## src/rtl/mux_memoria_nx1_param_pkg.sv

```systemverilog
// mux_memoria_pkg: shared mode encodings and selector width helper for the N-to-1 registered mux
package mux_memoria_pkg;
  localparam logic MODE_FIXED = 1'b0;
  localparam logic MODE_RR = 1'b1;
  function automatic int sel_width(input int n);
    return (n <= 2) ? 1 : $clog2(n);
  endfunction
endpackage

```

## src/rtl/mux_memoria_nx1_param_if.sv

```systemverilog
// mux_memoria_nx1_param_if: producer/consumer bundle of the N-to-1 registered mux
interface mux_memoria_nx1_param_if
  import mux_memoria_pkg::*;
#(
  parameter int N_CH = 4,
  parameter int DATA_W = 4
);
  localparam int SEL_W = sel_width(N_CH);
  logic mode;
  logic [SEL_W-1:0] selector;
  logic [N_CH-1:0] valid_in;
  logic [N_CH*DATA_W-1:0] data_in;
  logic ready_in;
  logic [N_CH-1:0] ready_out;
  logic valid_out;
  logic [DATA_W-1:0] data_out;
  logic [SEL_W-1:0] sel_out;
  modport master (
    output mode, selector, valid_in, data_in, ready_in,
    input ready_out, valid_out, data_out, sel_out
  );
  modport slave (
    input mode, selector, valid_in, data_in, ready_in,
    output ready_out, valid_out, data_out, sel_out
  );
endinterface

```

## src/rtl/mux_memoria_nx1_param_rr_priority_pick.sv

```systemverilog
// rr_priority_pick: rotate-priority encoder, searches ptr+1 .. ptr (mod N_CH) for the first request
module rr_priority_pick
  import mux_memoria_pkg::*;
#(
  parameter int N_CH = 4,
  parameter int SEL_W = sel_width(N_CH)
) (
  input  logic [N_CH-1:0]  req,
  input  logic [SEL_W-1:0] ptr,
  output logic [SEL_W-1:0] idx,
  output logic             any
);
  // farthest candidate first so the nearest one after ptr overwrites it
  always_comb begin
    idx = '0;
    any = 1'b0;
    for (int i = N_CH; i >= 1; i--) begin
      if (req[(int'(ptr) + i) % N_CH]) begin
        idx = SEL_W'((int'(ptr) + i) % N_CH);
        any = 1'b1;
      end
    end
  end
endmodule

```

## src/rtl/mux_memoria_nx1_param.sv

```systemverilog
// mux_memoria_nx1_param: N-to-1 valid/ready mux with registered output memory and fixed or round-robin grant
module mux_memoria_nx1_param
  import mux_memoria_pkg::*;
#(
  parameter int N_CH = 4,
  parameter int DATA_W = 4
) (
  input logic clk,
  input logic reset_L,
  mux_memoria_nx1_param_if.slave bus
);
  localparam int SEL_W = sel_width(N_CH);
  logic [SEL_W-1:0] ptr, rr_idx, g;
  logic rr_any, fix_ok, grant, load;
  rr_priority_pick #(.N_CH(N_CH), .SEL_W(SEL_W)) u_pick (
    .req(bus.valid_in),
    .ptr(ptr),
    .idx(rr_idx),
    .any(rr_any)
  );
  // an out-of-range selector is simply a channel that is never valid
  always_comb begin
    fix_ok = (int'(bus.selector) < N_CH) && bus.valid_in[bus.selector];
    grant = (bus.mode == MODE_RR) ? rr_any : fix_ok;
    g = (bus.mode == MODE_RR) ? rr_idx : bus.selector;
    load = !bus.valid_out || bus.ready_in;
    bus.ready_out = (load && grant) ? ({{(N_CH-1){1'b0}}, 1'b1} << g) : '0;
  end
  always_ff @(posedge clk or negedge reset_L) begin
    if (!reset_L) begin
      bus.valid_out <= 1'b0;
      bus.data_out <= '0;
      bus.sel_out <= '0;
      ptr <= SEL_W'(N_CH - 1);
    end else if (load) begin
      bus.valid_out <= grant;
      if (grant) begin
        bus.data_out <= bus.data_in[g*DATA_W +: DATA_W];
        bus.sel_out <= g;
        ptr <= g;
      end
    end
  end
endmodule

```

## src/flat_wrapper.sv

```systemverilog
// flat-port wrapper written by rule: the top's interface ports become plain ports
module mux_memoria_nx1_param_flat import mux_memoria_pkg::*;
#(
  parameter int N_CH = 4,
  parameter int DATA_W = 4
)
  (clk, reset_L, bus_mode, bus_selector, bus_valid_in, bus_data_in, bus_ready_in, bus_ready_out, bus_valid_out, bus_data_out, bus_sel_out);
  mux_memoria_nx1_param_if #(.N_CH(N_CH), .DATA_W(DATA_W)) bus_i ();
  input logic clk;
  input logic reset_L;
  input wire logic [$bits(bus_i.mode)-1:0] bus_mode;
  input wire logic [$bits(bus_i.selector)-1:0] bus_selector;
  input wire logic [$bits(bus_i.valid_in)-1:0] bus_valid_in;
  input wire logic [$bits(bus_i.data_in)-1:0] bus_data_in;
  input wire logic [$bits(bus_i.ready_in)-1:0] bus_ready_in;
  output wire logic [$bits(bus_i.ready_out)-1:0] bus_ready_out;
  output wire logic [$bits(bus_i.valid_out)-1:0] bus_valid_out;
  output wire logic [$bits(bus_i.data_out)-1:0] bus_data_out;
  output wire logic [$bits(bus_i.sel_out)-1:0] bus_sel_out;
  assign bus_i.mode = bus_mode;
  assign bus_i.selector = bus_selector;
  assign bus_i.valid_in = bus_valid_in;
  assign bus_i.data_in = bus_data_in;
  assign bus_i.ready_in = bus_ready_in;
  assign bus_ready_out = bus_i.ready_out;
  assign bus_valid_out = bus_i.valid_out;
  assign bus_data_out = bus_i.data_out;
  assign bus_sel_out = bus_i.sel_out;
  mux_memoria_nx1_param #(.N_CH(N_CH), .DATA_W(DATA_W)) u_core (.clk(clk), .reset_L(reset_L), .bus(bus_i));
endmodule
```

## config.mk

```make
export PLATFORM = asap7
export DESIGN_NAME = mux_memoria_nx1_param_flat
export DESIGN_NICKNAME = d
export VERILOG_FILES = /design/src/rtl/mux_memoria_nx1_param_pkg.sv /design/src/rtl/mux_memoria_nx1_param_if.sv /design/src/rtl/mux_memoria_nx1_param_rr_priority_pick.sv /design/src/rtl/mux_memoria_nx1_param.sv /design/src/flat_wrapper.sv
export SDC_FILE = /design/constraint.sdc
export NUM_CORES = 1
export LEC_CHECK = 0
export ABC_AREA = 1
export BUFFER_PORTS_ARGS = -buffer_cell BUFx2_ASAP7_75t_R
export CAP_MARGIN = 20
export CORE_ASPECT_RATIO = 1.75
export CORE_MARGIN = 0.75
export CORE_UTILIZATION = 48
export CORNER = TC
export CTS_CLUSTER_SIZE = 20
export DETAILED_ROUTE_END_ITERATION = 6
export HOLD_SLACK_MARGIN = 10.0
export PLACE_DENSITY_LB_ADDON = 0.15
export SYNTH_ARGS = -nofsm -noshare
export SYNTH_HDL_FRONTEND = slang
export SYNTH_HIERARCHICAL = 1
export SYNTH_MINIMUM_KEEP_SIZE = 0
export SYNTH_SLANG_ARGS = --single-unit
```

## constraint.sdc

```tcl
# times in ps, capacitances in fF
create_clock -name clk -period 331 [get_ports clk]
set_input_delay 33.1 -clock clk [delete_from_list [all_inputs] [get_ports clk]]
set_output_delay 33.1 -clock clk [all_outputs]
set_load 1 [all_outputs]
```

==> results by group, run 1 <==
Clock network
  – CTS max path bufs: 2
  – CTS Buf Count: 3
  – CTS tree: built
  – Worst-path clk slew: 18 ps
  – H-tree depth: 1
  – Clock root buffer: BUFx2
  – Sink Count: 9
  – Insertion delay to the later sink of the worst-skew pair: 38 ps

Synthesis
  – Synth area leader: DFFASRHQNx1
  – Synth area leaders: DFFASRHQNx1, NAND2x1, AOI21x1
  – Post-synthesis simple-gate area fraction: 35.7%
  – Compound-Gate Fraction of Synth Area: 28.4%
  – Post-synthesis xor/xnor area fraction: 1.96%
  – Async S/R FF share, synth: 100%
  – Post-synth top area share: 20.0%
  – Synthesized cell area: 17.1 um2
  – Ys flop type: DFFASRHQNx1
  – FF+latch count, synth: 9
  – Yosys warns: 34
  – Post-Synthesis Cells: 164
  – Largest family of logic cells by synthesized area: simple AND/OR/NAND/NOR gates
  – Adder-Cell Fraction of Synth Area: 0%
  – Sequential area share after synthesis: 20.0%
  – Synth unique cells: 23
  – Post-Synthesis Mean Instance Area: 0.104 um2

Worst setup path
  – Kind of critical path: flop to output port
  – FF-to-FF End: u_core/bus.data_out[3]
  – Critical path's most frequent cell: NAND2x2
  – Slowest-stage cell, CP: DFFASRHQNx1
  – Worst path cell trace: INVx3 -> XOR2x1 -> OAI21x1 -> NAND2x1 -> NAND2x1 -> AOI21x1 -> NOR2x1 -> INVx2 -> NAND2x2 -> NAND2x2 -> INVx2 -> NAND2x2 -> NOR2x1 -> BUFx3
  – Critical path required time: 298 ps
  – Worst R2R Setup Slack: -31 ps
  – Critical Path AT: 357 ps
  – Critical path's largest stage delay: 65 ps
  – Worst setup SP type: flop
  – Worst Path Max Fanout: 7
  – R2R cell count: 15
  – Critical path capture point type: output port
  – Crit Reg-Reg Startpoint: u_core/ptr[0]

Route
  – Detail Route Antenna Nets: 0
  – DR WL/cell: 1.30 um
  – Wirelength, routed: 384 um
  – DRC Markers: 0
  – Avg Vias per Cell: 5.02
  – DR pass1 iterations: 2
  – DR vias: 1,480
  – DR iter-0 viols: 19

Floorplanning
  – Core Area: 35.1 um2
  – Die Y: 9.39 um
  – Starting density of the core: 48.7%
  – Die span in x: 6.01 um
  – # IOs: 37
  – Placement Rows: 29
  – Die Footprint: 56.5 um2

Power
  – Overall power: 0.454 mW
  – P_leak: 17.9 nW
  – Peak supply drop: 0.00592 V
  – Pwr/cell area: 18,300 nW/um2

STA
  – Max-slew violations: 0
  – Final Setup Violations: 8
  – Slew @ Worst Pin: 89.4 ps
  – Setup TNS: -339 ps
  – Fmax: 2.56 GHz
  – Fin Clk Skew: 2.30 ps
  – Worst slew margin: 72.1%
  – Unrepaired setup endpoints after global routing: true
  – Final WS setup: -59.0 ps
  – Period utilization: 118%
  – Fin. Hold Viols: 0
  – Final Critical Period: 390 ps

Global route
  – Total track usage: 8.74%
  – First-pass GRT wire length: 633 um
  – Largest net degree at the start of global routing: 10
  – Grt ovf: 0
  – Number of global-route vias before repair: 1,606

Finish
  – Share of cells above drive strength 1: 38.4%
  – Area grow syn2layout: 45.2%
  – Fin cells: 295
  – Final Core Density: 70.7%
  – Nets: 264
  – Diode count: 0

Status
  – Status: complete, but fails checks
  – Violated checks: setup timing

Placed design
  – Placer Congestion: 0.526
  – Placed Cells incl. Taps: 280
  – PortBufs: 36
  – Post-DP HPWL: 324 um

Worst hold path
  – Hold crit path type: input pin to asynchronous set/reset pin

Run
  – Maxcap violations: 0
[power breakdown]
part | total [mW] | switching (mW) | internal (mW)
Combinational | 0.374 | 0.207 | 0.166
Sequential | 0.0568 | 0.00569 | 0.0511
Clock | 0.0231 | 0.0109 | 0.0122
Total | 0.454 | 0.224 | 0.230
[flip-flops by register name, indices dropped and copies added (netlist names)]
name and cells:
u_core/bus.sel_out 2, u_core/bus.valid_out 1, u_core/bus.data_out 4, u_core/ptr 2
[area by class of cell]
type / instances / area, um2
inverter: 43 / 2.16
tie: 9 / 0.394
clock buffer: 4 / 0.292
timing repair buffer: 63 / 5.23
multi-input combinational: 109 / 11.6
sequential: 9 / 3.41
fill: 203 / 10.3
tap: 58 / 1.69
[metal layers]
metal	up-vias	share of wire [%]	track usage, %	wire (um)
M7	-	0	0	0
M6	0	0	0	0
M5	0	3.1	2.06	12
M4	18	5.7	1.79	22
M3	63	61	21.9	233
M2	771	30	15.4	115
M1	628	-	-	-
[cell usage in the layout, fill, tap and decap left out, types with 2 or more instances in the layout]
cell,Yosys,layout
INVx2,0,3
BUFx2,0,39
NOR2x1,11,10
NAND2x2,3,5
INVx3,1,2
BUFx3,0,24
INVx1,39,35
AND2x4,0,3
DFFASRHQNx1,9,9
OAI21x1,15,15
AOI21x1,24,24
NAND2x1,39,37
AND2x2,7,4
NOR2x2,1,2
TIEHIx1,1,9
BUFx6f,2,4
[worst max-delay path by stage]
stage                  startpoint               end  slack [ps]  cells past startpoint
finish              u_core/ptr[0]  bus_ready_out[1]         -59                     14
global route        u_core/ptr[0]  bus_ready_out[1]         -74                     14
floorplan           u_core/ptr[0]  bus_ready_out[1]         -18                     14
detailed placement  u_core/ptr[0]  bus_ready_out[1]         -26                     14
CTS                 u_core/ptr[0]  bus_ready_out[1]         -64                     14
global placement    u_core/ptr[0]  bus_ready_out[3]         -20                     14
[kinds of logic (layout without fill, tap and decap cells)]
family          Yosys count  in the layout
simple gates             66             66
buf+inv                  45            110
compound gates           41             41
flops                     9              9
xor+xnor                  2              2
other cells               1              9
[critical path, delay by kind of cell, from the launching register on]
kind	cells	cell delay [ps]
simple gates	7	110
buf+inv	4	70
flops	1	65
xor+xnor	1	36
compound gates	2	35
[stage by stage]
stage | cell area (um2) | hold WS, ps | setup WS [ps]
2_1_floorplan | 17.5 | 6.43 | -17.5
3_3_place_gp | 23.2 | 34.5 | -19.5
3_5_place_dp | 23.2 | 34.5 | -26.4
4_1_cts | 24.2 | 16.3 | -64.3
5_1_grt | 24.8 | 14.8 | -74.4
6_report | 24.8 | 16.2 | -59.0
[cells in the mapped netlist (2+ instances only)]
cell         count
BUFx6f           2
NOR2x1          11
NAND2x1         39
AOI21x1         24
AND2x2           7
NAND2x2          3
DFFASRHQNx1      9
INVx1           39
OAI21x1         15
INVx4            2
[repair_timing]
| item | 4_1_cts | 5_1_grt |
|---|---|---|
| gates resized for setup | 9 | 6 |
| hold buffers | 3 | 0 |
| setup endpoints to repair | 10 | 12 |
| endpoints found under the hold margin | 9 | 0 |
| setup buffers | 7 | 4 |
| pin swaps | 6 | 4 |
Note: power is estimated with default switching activity, not from simulation.
==> run 2, diff against run 1 <==
--- a/config.mk
+++ b/config.mk
@@ -8,9 +8,11 @@
 export ABC_AREA = 1
 export BUFFER_PORTS_ARGS = -buffer_cell BUFx2_ASAP7_75t_R
 export CAP_MARGIN = 20
+export CELL_PAD_IN_SITES_DETAIL_PLACEMENT = 1
+export CELL_PAD_IN_SITES_GLOBAL_PLACEMENT = 2
 export CORE_ASPECT_RATIO = 1.75
 export CORE_MARGIN = 0.75
-export CORE_UTILIZATION = 48
+export CORE_UTILIZATION = 28
 export CORNER = TC
 export CTS_CLUSTER_SIZE = 20
 export DETAILED_ROUTE_END_ITERATION = 6
==> run 2 against run 1 <==
  * The run still ends with setup timing unresolved
  * Global-route usage fell by 2.4 points
  * Wire length rose by 7.3%
  * First-iteration DRC count fell by 37%
  * Non-clock buffer count fell by 2
  * Sequential power barely moved
  * Utilization fell by 29 points
  * Hold slack got worse by 2.0 ps
  * Largest cell class unchanged
  * Final area rose by 2.6%
  * Clock-buffer cell count did not move
  * Register-to-register slack improved by 4 ps
  * Sequential cell count did not move
==> results by group, run 2 (synthesis results as in run 1) <==
Worst setup path
  – Crit Reg-Reg Startpoint: u_core/ptr[0]
  – Critical path's most frequent cell: NAND2x2
  – Worst setup SP type: flop
  – Critical path capture point type: output port
  – FF-to-FF End: u_core/bus.data_out[0]
  – Kind of critical path: flop to output port
  – Worst path cell trace: INVx3 -> XOR2x1 -> OAI21x1 -> NAND2x1 -> NAND2x1 -> AOI21x1 -> NOR2x1 -> INVx2 -> NAND2x2 -> NAND2x2 -> INVx2 -> NAND2x2 -> NOR2x1 -> BUFx3
  – Slowest-stage cell, CP: DFFASRHQNx1
  – Critical Path AT: 352 ps
  – Worst Path Max Fanout: 7
  – R2R cell count: 15
  – Critical path's largest stage delay: 66 ps
  – Worst R2R Setup Slack: -27 ps
  – Critical path required time: 298 ps

Placed design
  – PortBufs: 36
  – Post-DP HPWL: 373 um
  – Placer Congestion: 0.531
  – Dpl cell area: 24.0 um2

Floorplanning
  – Die Footprint: 87.6 um2
  – # IOs: 37
  – Placement Rows: 38
  – Core Area: 60.4 um2
  – Die span in x: 7.41 um
  – Die Y: 11.8 um
  – Starting density of the core: 28.3%

Finish
  – Final Core Density: 42.2%
  – Nets: 262
  – Final Cell Area: 25.5 um2
  – Area grow syn2layout: 49.0%
  – Share of cells above drive strength 1: 39.6%
  – Biggest register: u_core/bus.data_out
  – Layout fillers: 470
  – Most common library cell in the layout ignoring fill and taps: BUFx2
  – Largest registers: u_core/bus.data_out: 4 flops, u_core/bus.sel_out: 2 flops, u_core/ptr: 2 flops
  – Number of flip-flops under the largest register name: 4
  – Most frequent cells in the layout: BUFx2, INVx1, NAND2x1
  – Diode count: 0

STA
  – Fin. Hold Viols: 0
  – Worst slew margin: 72.8%
  – Slew @ Worst Pin: 87.0 ps
  – Final Setup Violations: 8
  – Final Critical Period: 385 ps
  – Final WS setup: -54.4 ps
  – Unrepaired setup endpoints after global routing: true
  – Fin Clk Skew: 3.22 ps
  – Setup TNS: -310 ps
  – Hold Worst Slack: 14.3 ps
  – Period utilization: 116%
  – Max-slew violations: 0
  – Fmax: 2.59 GHz

Route
  – M2 wire length: 133 um
  – Routed wl M4: 20 um
  – Top routing layer used: M5
  – DR iter-0 viols: 12
  – Wirelength, routed: 412 um
  – DR vias: 1,415
  – DRC Markers: 0
  – M3 wire length: 245 um
  – Avg Vias per Cell: 4.55
  – Detail Route Antenna Nets: 0
  – DR pass1 iterations: 2
  – DR WL/cell: 1.32 um

Global route
  – Total track usage: 6.38%
  – Largest net degree at the start of global routing: 10
  – First-pass GRT wire length: 684 um
  – Number of global-route vias before repair: 1,583
  – Grt ovf: 0

Power
  – Sequential power share: 12.3%
  – Sw Share: 48.9%
  – Peak supply drop: 0.00765 V
  – Pwr/cell area: 18,100 nW/um2
  – P_leak: 18.1 nW
  – Cell internal pwr: 0.235 mW
  – Logic gate share of total power: 80.1%
  – P_sw: 0.225 mW
  – Clock power frac: 7.6%
  – Overall power: 0.460 mW

Clock network
  – Sink Count: 9
  – Worst-path clk slew: 22 ps
  – CTS Buf Count: 3
  – CTS tree: built
  – H-tree depth: 1
  – Clock root buffer: BUFx2
  – CTS max path bufs: 2
  – Insertion delay to the later sink of the worst-skew pair: 40 ps

Run
  – Maxcap violations: 0

Worst hold path
  – Hold crit path type: input pin to asynchronous set/reset pin

Status
  – Status: complete, but fails checks
  – Violated checks: setup timing
run 2: changes by cell type in the layout (fill, tap and decap cells not counted), sizes merged:
cell | previous run | this run
BUF | 67 | 65
run 2: power groups by stage:
stage                     Clock (mW)  Sequential (mW)  Combinational (mW)
after floorplan                    0           0.0560               0.243
after global placement             0           0.0565               0.341
after detailed placement           0           0.0567               0.344
after CTS                     0.0351           0.0566               0.364
after global routing          0.0370           0.0573               0.388
final                         0.0348           0.0565               0.368
run 2: how the worst max path moves through the flow:
stage / start / cells past startpoint / endpoint
floorplan: u_core/ptr[0] / 14 / bus_ready_out[1]
global placement: u_core/ptr[0] / 12 / bus_ready_out[0]
detailed placement: u_core/ptr[0] / 15 / u_core/bus.data_out[0]
CTS: u_core/ptr[0] / 14 / bus_ready_out[1]
global route: u_core/ptr[0] / 14 / bus_ready_out[3]
finish: u_core/ptr[0] / 14 / bus_ready_out[3]
run 2: final cells by class:
type	instances	area, um2	share of cell area [%]
Clock buffer	4	0.423	1.66
Inverter	43	2.14	8.42
Multi-Input combinational cell	109	11.8	46.4
Sequential cell	9	3.41	13.4
Tap cell	76	2.22	8.71
Tie cell	9	0.394	1.55
Timing Repair Buffer	61	5.06	19.9
run 2: what timing repair did:
action | CTS | global route
hold endpoints to repair | 9 | 0
setup endpoints to repair | 12 | 12
resized for setup | 16 | 1
pin swaps | 11 | 5
setup buffers | 3 | 2
hold buffers | 3 | 0
run 2: per-stage QoR:
stage | worst slack [ps] | std cells
global route | -73.5 | 311
CTS | -65.4 | 310
floorplan | -17.5 | 172
global placement | -21.0 | 301
detailed placement | -24.5 | 301
finish | -54.4 | 311
run 2: worst max-delay path, delay by kind of cell (launching register included):
family	cells	cell delay, ps
compound gates	2	35
xor+xnor	1	36
buf+inv	4	69
flops	1	66
simple gates	7	106
run 2: layer usage:
layer / vias to the layer above / track usage (%)
M7: - / 0
M6: 0 / 0
M5: 0 / 1.57
M4: 18 / 1.61
M3: 45 / 15.9
M2: 728 / 11.2
M1: 624 / -
==> run 3, diff against run 2 <==
--- a/config.mk
+++ b/config.mk
@@ -12,7 +12,7 @@
 export CELL_PAD_IN_SITES_GLOBAL_PLACEMENT = 2
 export CORE_ASPECT_RATIO = 1.75
 export CORE_MARGIN = 0.75
-export CORE_UTILIZATION = 28
+export CORE_UTILIZATION = 33
 export CORNER = TC
 export CTS_CLUSTER_SIZE = 20
 export DETAILED_ROUTE_END_ITERATION = 6
==> constraint.sdc (replaced) <==
# times in ps, capacitances in fF
create_clock -name clk -period 460 [get_ports clk]
set_input_delay 46 -clock clk [delete_from_list [all_inputs] [get_ports clk]]
set_output_delay 46 -clock clk [all_outputs]
set_load 1 [all_outputs]
==> run 3 against run 2 <==
  * Final cell count down 9.0%
  * Critical endpoint is now bus_ready_out[1]
  * The flow now finishes without violations
  * Critical path depth unchanged
  * Setup slack better by 75 ps
  * Sequential power down 29%
  * Non-clock buffer count down 22
  * Utilization up 1.7 points
  * Clock power down 52%
  * Total power down 42%
  * First-iteration DRC count down 83%
  * Sequential share of layout area up 1.9 points
  * Die area down 13%
  * Combinational power down 43%
  * Critical path type unchanged
==> results by group, run 3 (synthesis results as in run 1) <==
Status
  – Status: finished, final reports clean

Worst hold path
  – Hold crit path type: input pin to asynchronous set/reset pin

Floorplanning
  – # IOs: 37
  – Die Footprint: 76.5 um2
  – Core Area: 51.0 um2
  – Die span in x: 6.94 um
  – Die Y: 11.0 um
  – Placement Rows: 35
  – Starting density of the core: 33.5%

Global route
  – Total track usage: 6.32%
  – Grt ovf: 0
  – Number of global-route vias before repair: 1,476
  – Largest net degree at the start of global routing: 10
  – First-pass GRT wire length: 633 um

Placed design
  – Placer Congestion: 0.496
  – DP Worst Slack: 39.7 ps
  – Post-DP HPWL: 337 um
  – PortBufs: 36

Finish
  – Register area: 3.41 um2
  – Area grow syn2layout: 30.9%
  – Biggest register: u_core/bus.data_out
  – Layout fillers: 410
  – Largest registers: u_core/bus.data_out: 4 flops, u_core/bus.sel_out: 2 flops, u_core/ptr: 2 flops
  – Share of cells above drive strength 1: 28.6%
  – Diode count: 0
  – Multi-input logic area: 11.3 um2
  – Most frequent cells in the layout: BUFx2, NAND2x1, INVx1
  – Final Core Density: 43.8%
  – Nets: 240
  – Most common library cell in the layout ignoring fill and taps: BUFx2
  – Number of flip-flops under the largest register name: 4

Power
  – Sequential power share: 15.1%
  – P_leak: 14.0 nW
  – Peak supply drop: 0.00343 V
  – Sw Share: 54.7%
  – Clock power frac: 6.3%
  – P_sw: 0.145 mW
  – Pwr/cell area: 11,800 nW/um2
  – Cell internal pwr: 0.120 mW
  – Logic gate share of total power: 78.6%

Worst setup path
  – Critical path required time: 414 ps
  – Critical path's most frequent cell: NAND2x1
  – Crit path buffers/inverters: 4
  – Critical Path AT: 393 ps
  – Kind of critical path: flop to output port
  – Worst Path Max Fanout: 8
  – Top Family by Delay on Critical Path: simple AND/OR/NAND/NOR gates
  – Slowest-stage cell, CP: DFFASRHQNx1
  – Critical path's largest stage delay: 61 ps
  – Worst path cell trace: INVx2 -> XOR2x1 -> OAI21x1 -> NAND2x1 -> NAND2x1 -> AOI21x1 -> NOR2x1 -> INVx1 -> NAND2x2 -> NAND2x1 -> INVx1 -> NAND2x2 -> NOR2x1 -> BUFx2
  – Worst setup SP type: flop
  – Critical path capture point type: output port

Clock network
  – CTS Buf Count: 3
  – Sink Count: 9
  – Insertion delay to the later sink of the worst-skew pair: 38 ps
  – CTS max path bufs: 2
  – H-tree depth: 1
  – Clock root buffer: BUFx2
  – Worst-path clk slew: 18 ps
  – CTS tree: built

STA
  – Worst slew margin: 68.4%
  – Fin. Hold Viols: 0
  – Setup TNS: 0 ps
  – Slew @ Worst Pin: 101 ps
  – Fmax: 2.28 GHz
  – Max-slew violations: 0
  – Final WS setup: 21.0 ps
  – Period utilization: 95.4%
  – Unrepaired setup endpoints after global routing: false
  – Final Setup Violations: 0
  – Fin Clk Skew: 1.95 ps
  – Final Critical Period: 439 ps

Run
  – Maxcap violations: 0

Route
  – DRC Markers: 0
  – Avg Vias per Cell: 4.66
  – Detail Route Antenna Nets: 0
  – DR pass1 iterations: 2
  – DR WL/cell: 1.29 um
  – DR iter-0 viols: 2
  – DR vias: 1,319
  – Wirelength, routed: 366 um
run 3: cell types whose count changed in the layout (fill, tap and decap cells not counted), moves of 3 or more:
| cell | previous run | this run |
|---|---|---|
| INVx1 | 34 | 38 |
| BUFx6f | 4 | 0 |
| BUFx2 | 38 | 41 |
| AND2x2 | 4 | 7 |
| NAND2x2 | 8 | 3 |
| AND2x4 | 3 | 0 |
| BUFx3 | 22 | 2 |
| INVx2 | 4 | 1 |
| NAND2x1 | 34 | 39 |
run 3: timing repair:
item	CTS	global route
gates cloned	0	0
endpoints found under the hold margin	9	0
setup buffers	0	1
pin swaps	0	0
resized for setup	1	0
endpoints found under the setup margin	2	2
hold buffers	1	0
run 3: power by group through the flow:
| stage | clock [mW] | sequential [mW] | combinational [mW] |
|---|---|---|---|
| after floorplan | 0 | 0.0400 | 0.173 |
| final | 0.0167 | 0.0401 | 0.208 |
| after detailed placement | 0 | 0.0405 | 0.207 |
| after CTS | 0.0167 | 0.0402 | 0.208 |
| after global placement | 0 | 0.0403 | 0.205 |
| after global routing | 0.0178 | 0.0406 | 0.222 |
run 3: worst reg2reg max path, stage by stage (launching register included):
cell and delay [ps]:
DFFASRHQNx1 61, INVx2 30, XOR2x1 41, OAI21x1 23, NAND2x1 23, NAND2x1 13
AOI21x1 14, NOR2x1 18, INVx1 18, NAND2x2 11, BUFx3 30, AOI21x1 18
OAI21x1 12, NAND2x1 20, NAND2x1 14, NAND2x1 14
run 3: area by class of cell:
class                   instances  area share, %
multi-input cells             109           50.5
inverters                      43           9.26
flip-flops and latches          9           15.3
tie cells                       9           1.76
clock buffers                   4           1.30
well taps                      70           9.13
repair buffers                 39           12.8
run 3: final timing paths:
path                                       start                endpoint  slack (ps)  cells past startpoint
hold reg to reg            u_core/bus.sel_out[0]   u_core/bus.sel_out[0]          72                      3
setup / recovery                   u_core/ptr[0]        bus_ready_out[1]          21                     14
setup reg to reg                   u_core/ptr[0]  u_core/bus.data_out[1]          82                     15
hold / removal                           reset_L    u_core/bus.valid_out          20                      2
max in group asynchronous                reset_L           u_core/ptr[0]         408                      2
min in group clk                    bus_ready_in    u_core/bus.valid_out          52                      3
run 3: per-stage QoR:
stage               hold slack [ps]  total power, mW  instances  cell area (um2)
global placement               47.8            0.246        277             21.9
floorplan                      19.3            0.213        172             17.4
global route                   17.5            0.280        283             22.4
CTS                            19.4            0.264        282             22.3
finish                         19.7            0.265        283             22.4
detailed placement             48.4            0.247        277             21.9
run 3: per-layer routing:
metal / wire length, um / global-route usage [%]
M5: 12 / 1.68
M6: 0 / 0
M4: 13 / 1.29
M2: 116 / 11.0
M7: 0 / 0
M3: 224 / 15.9
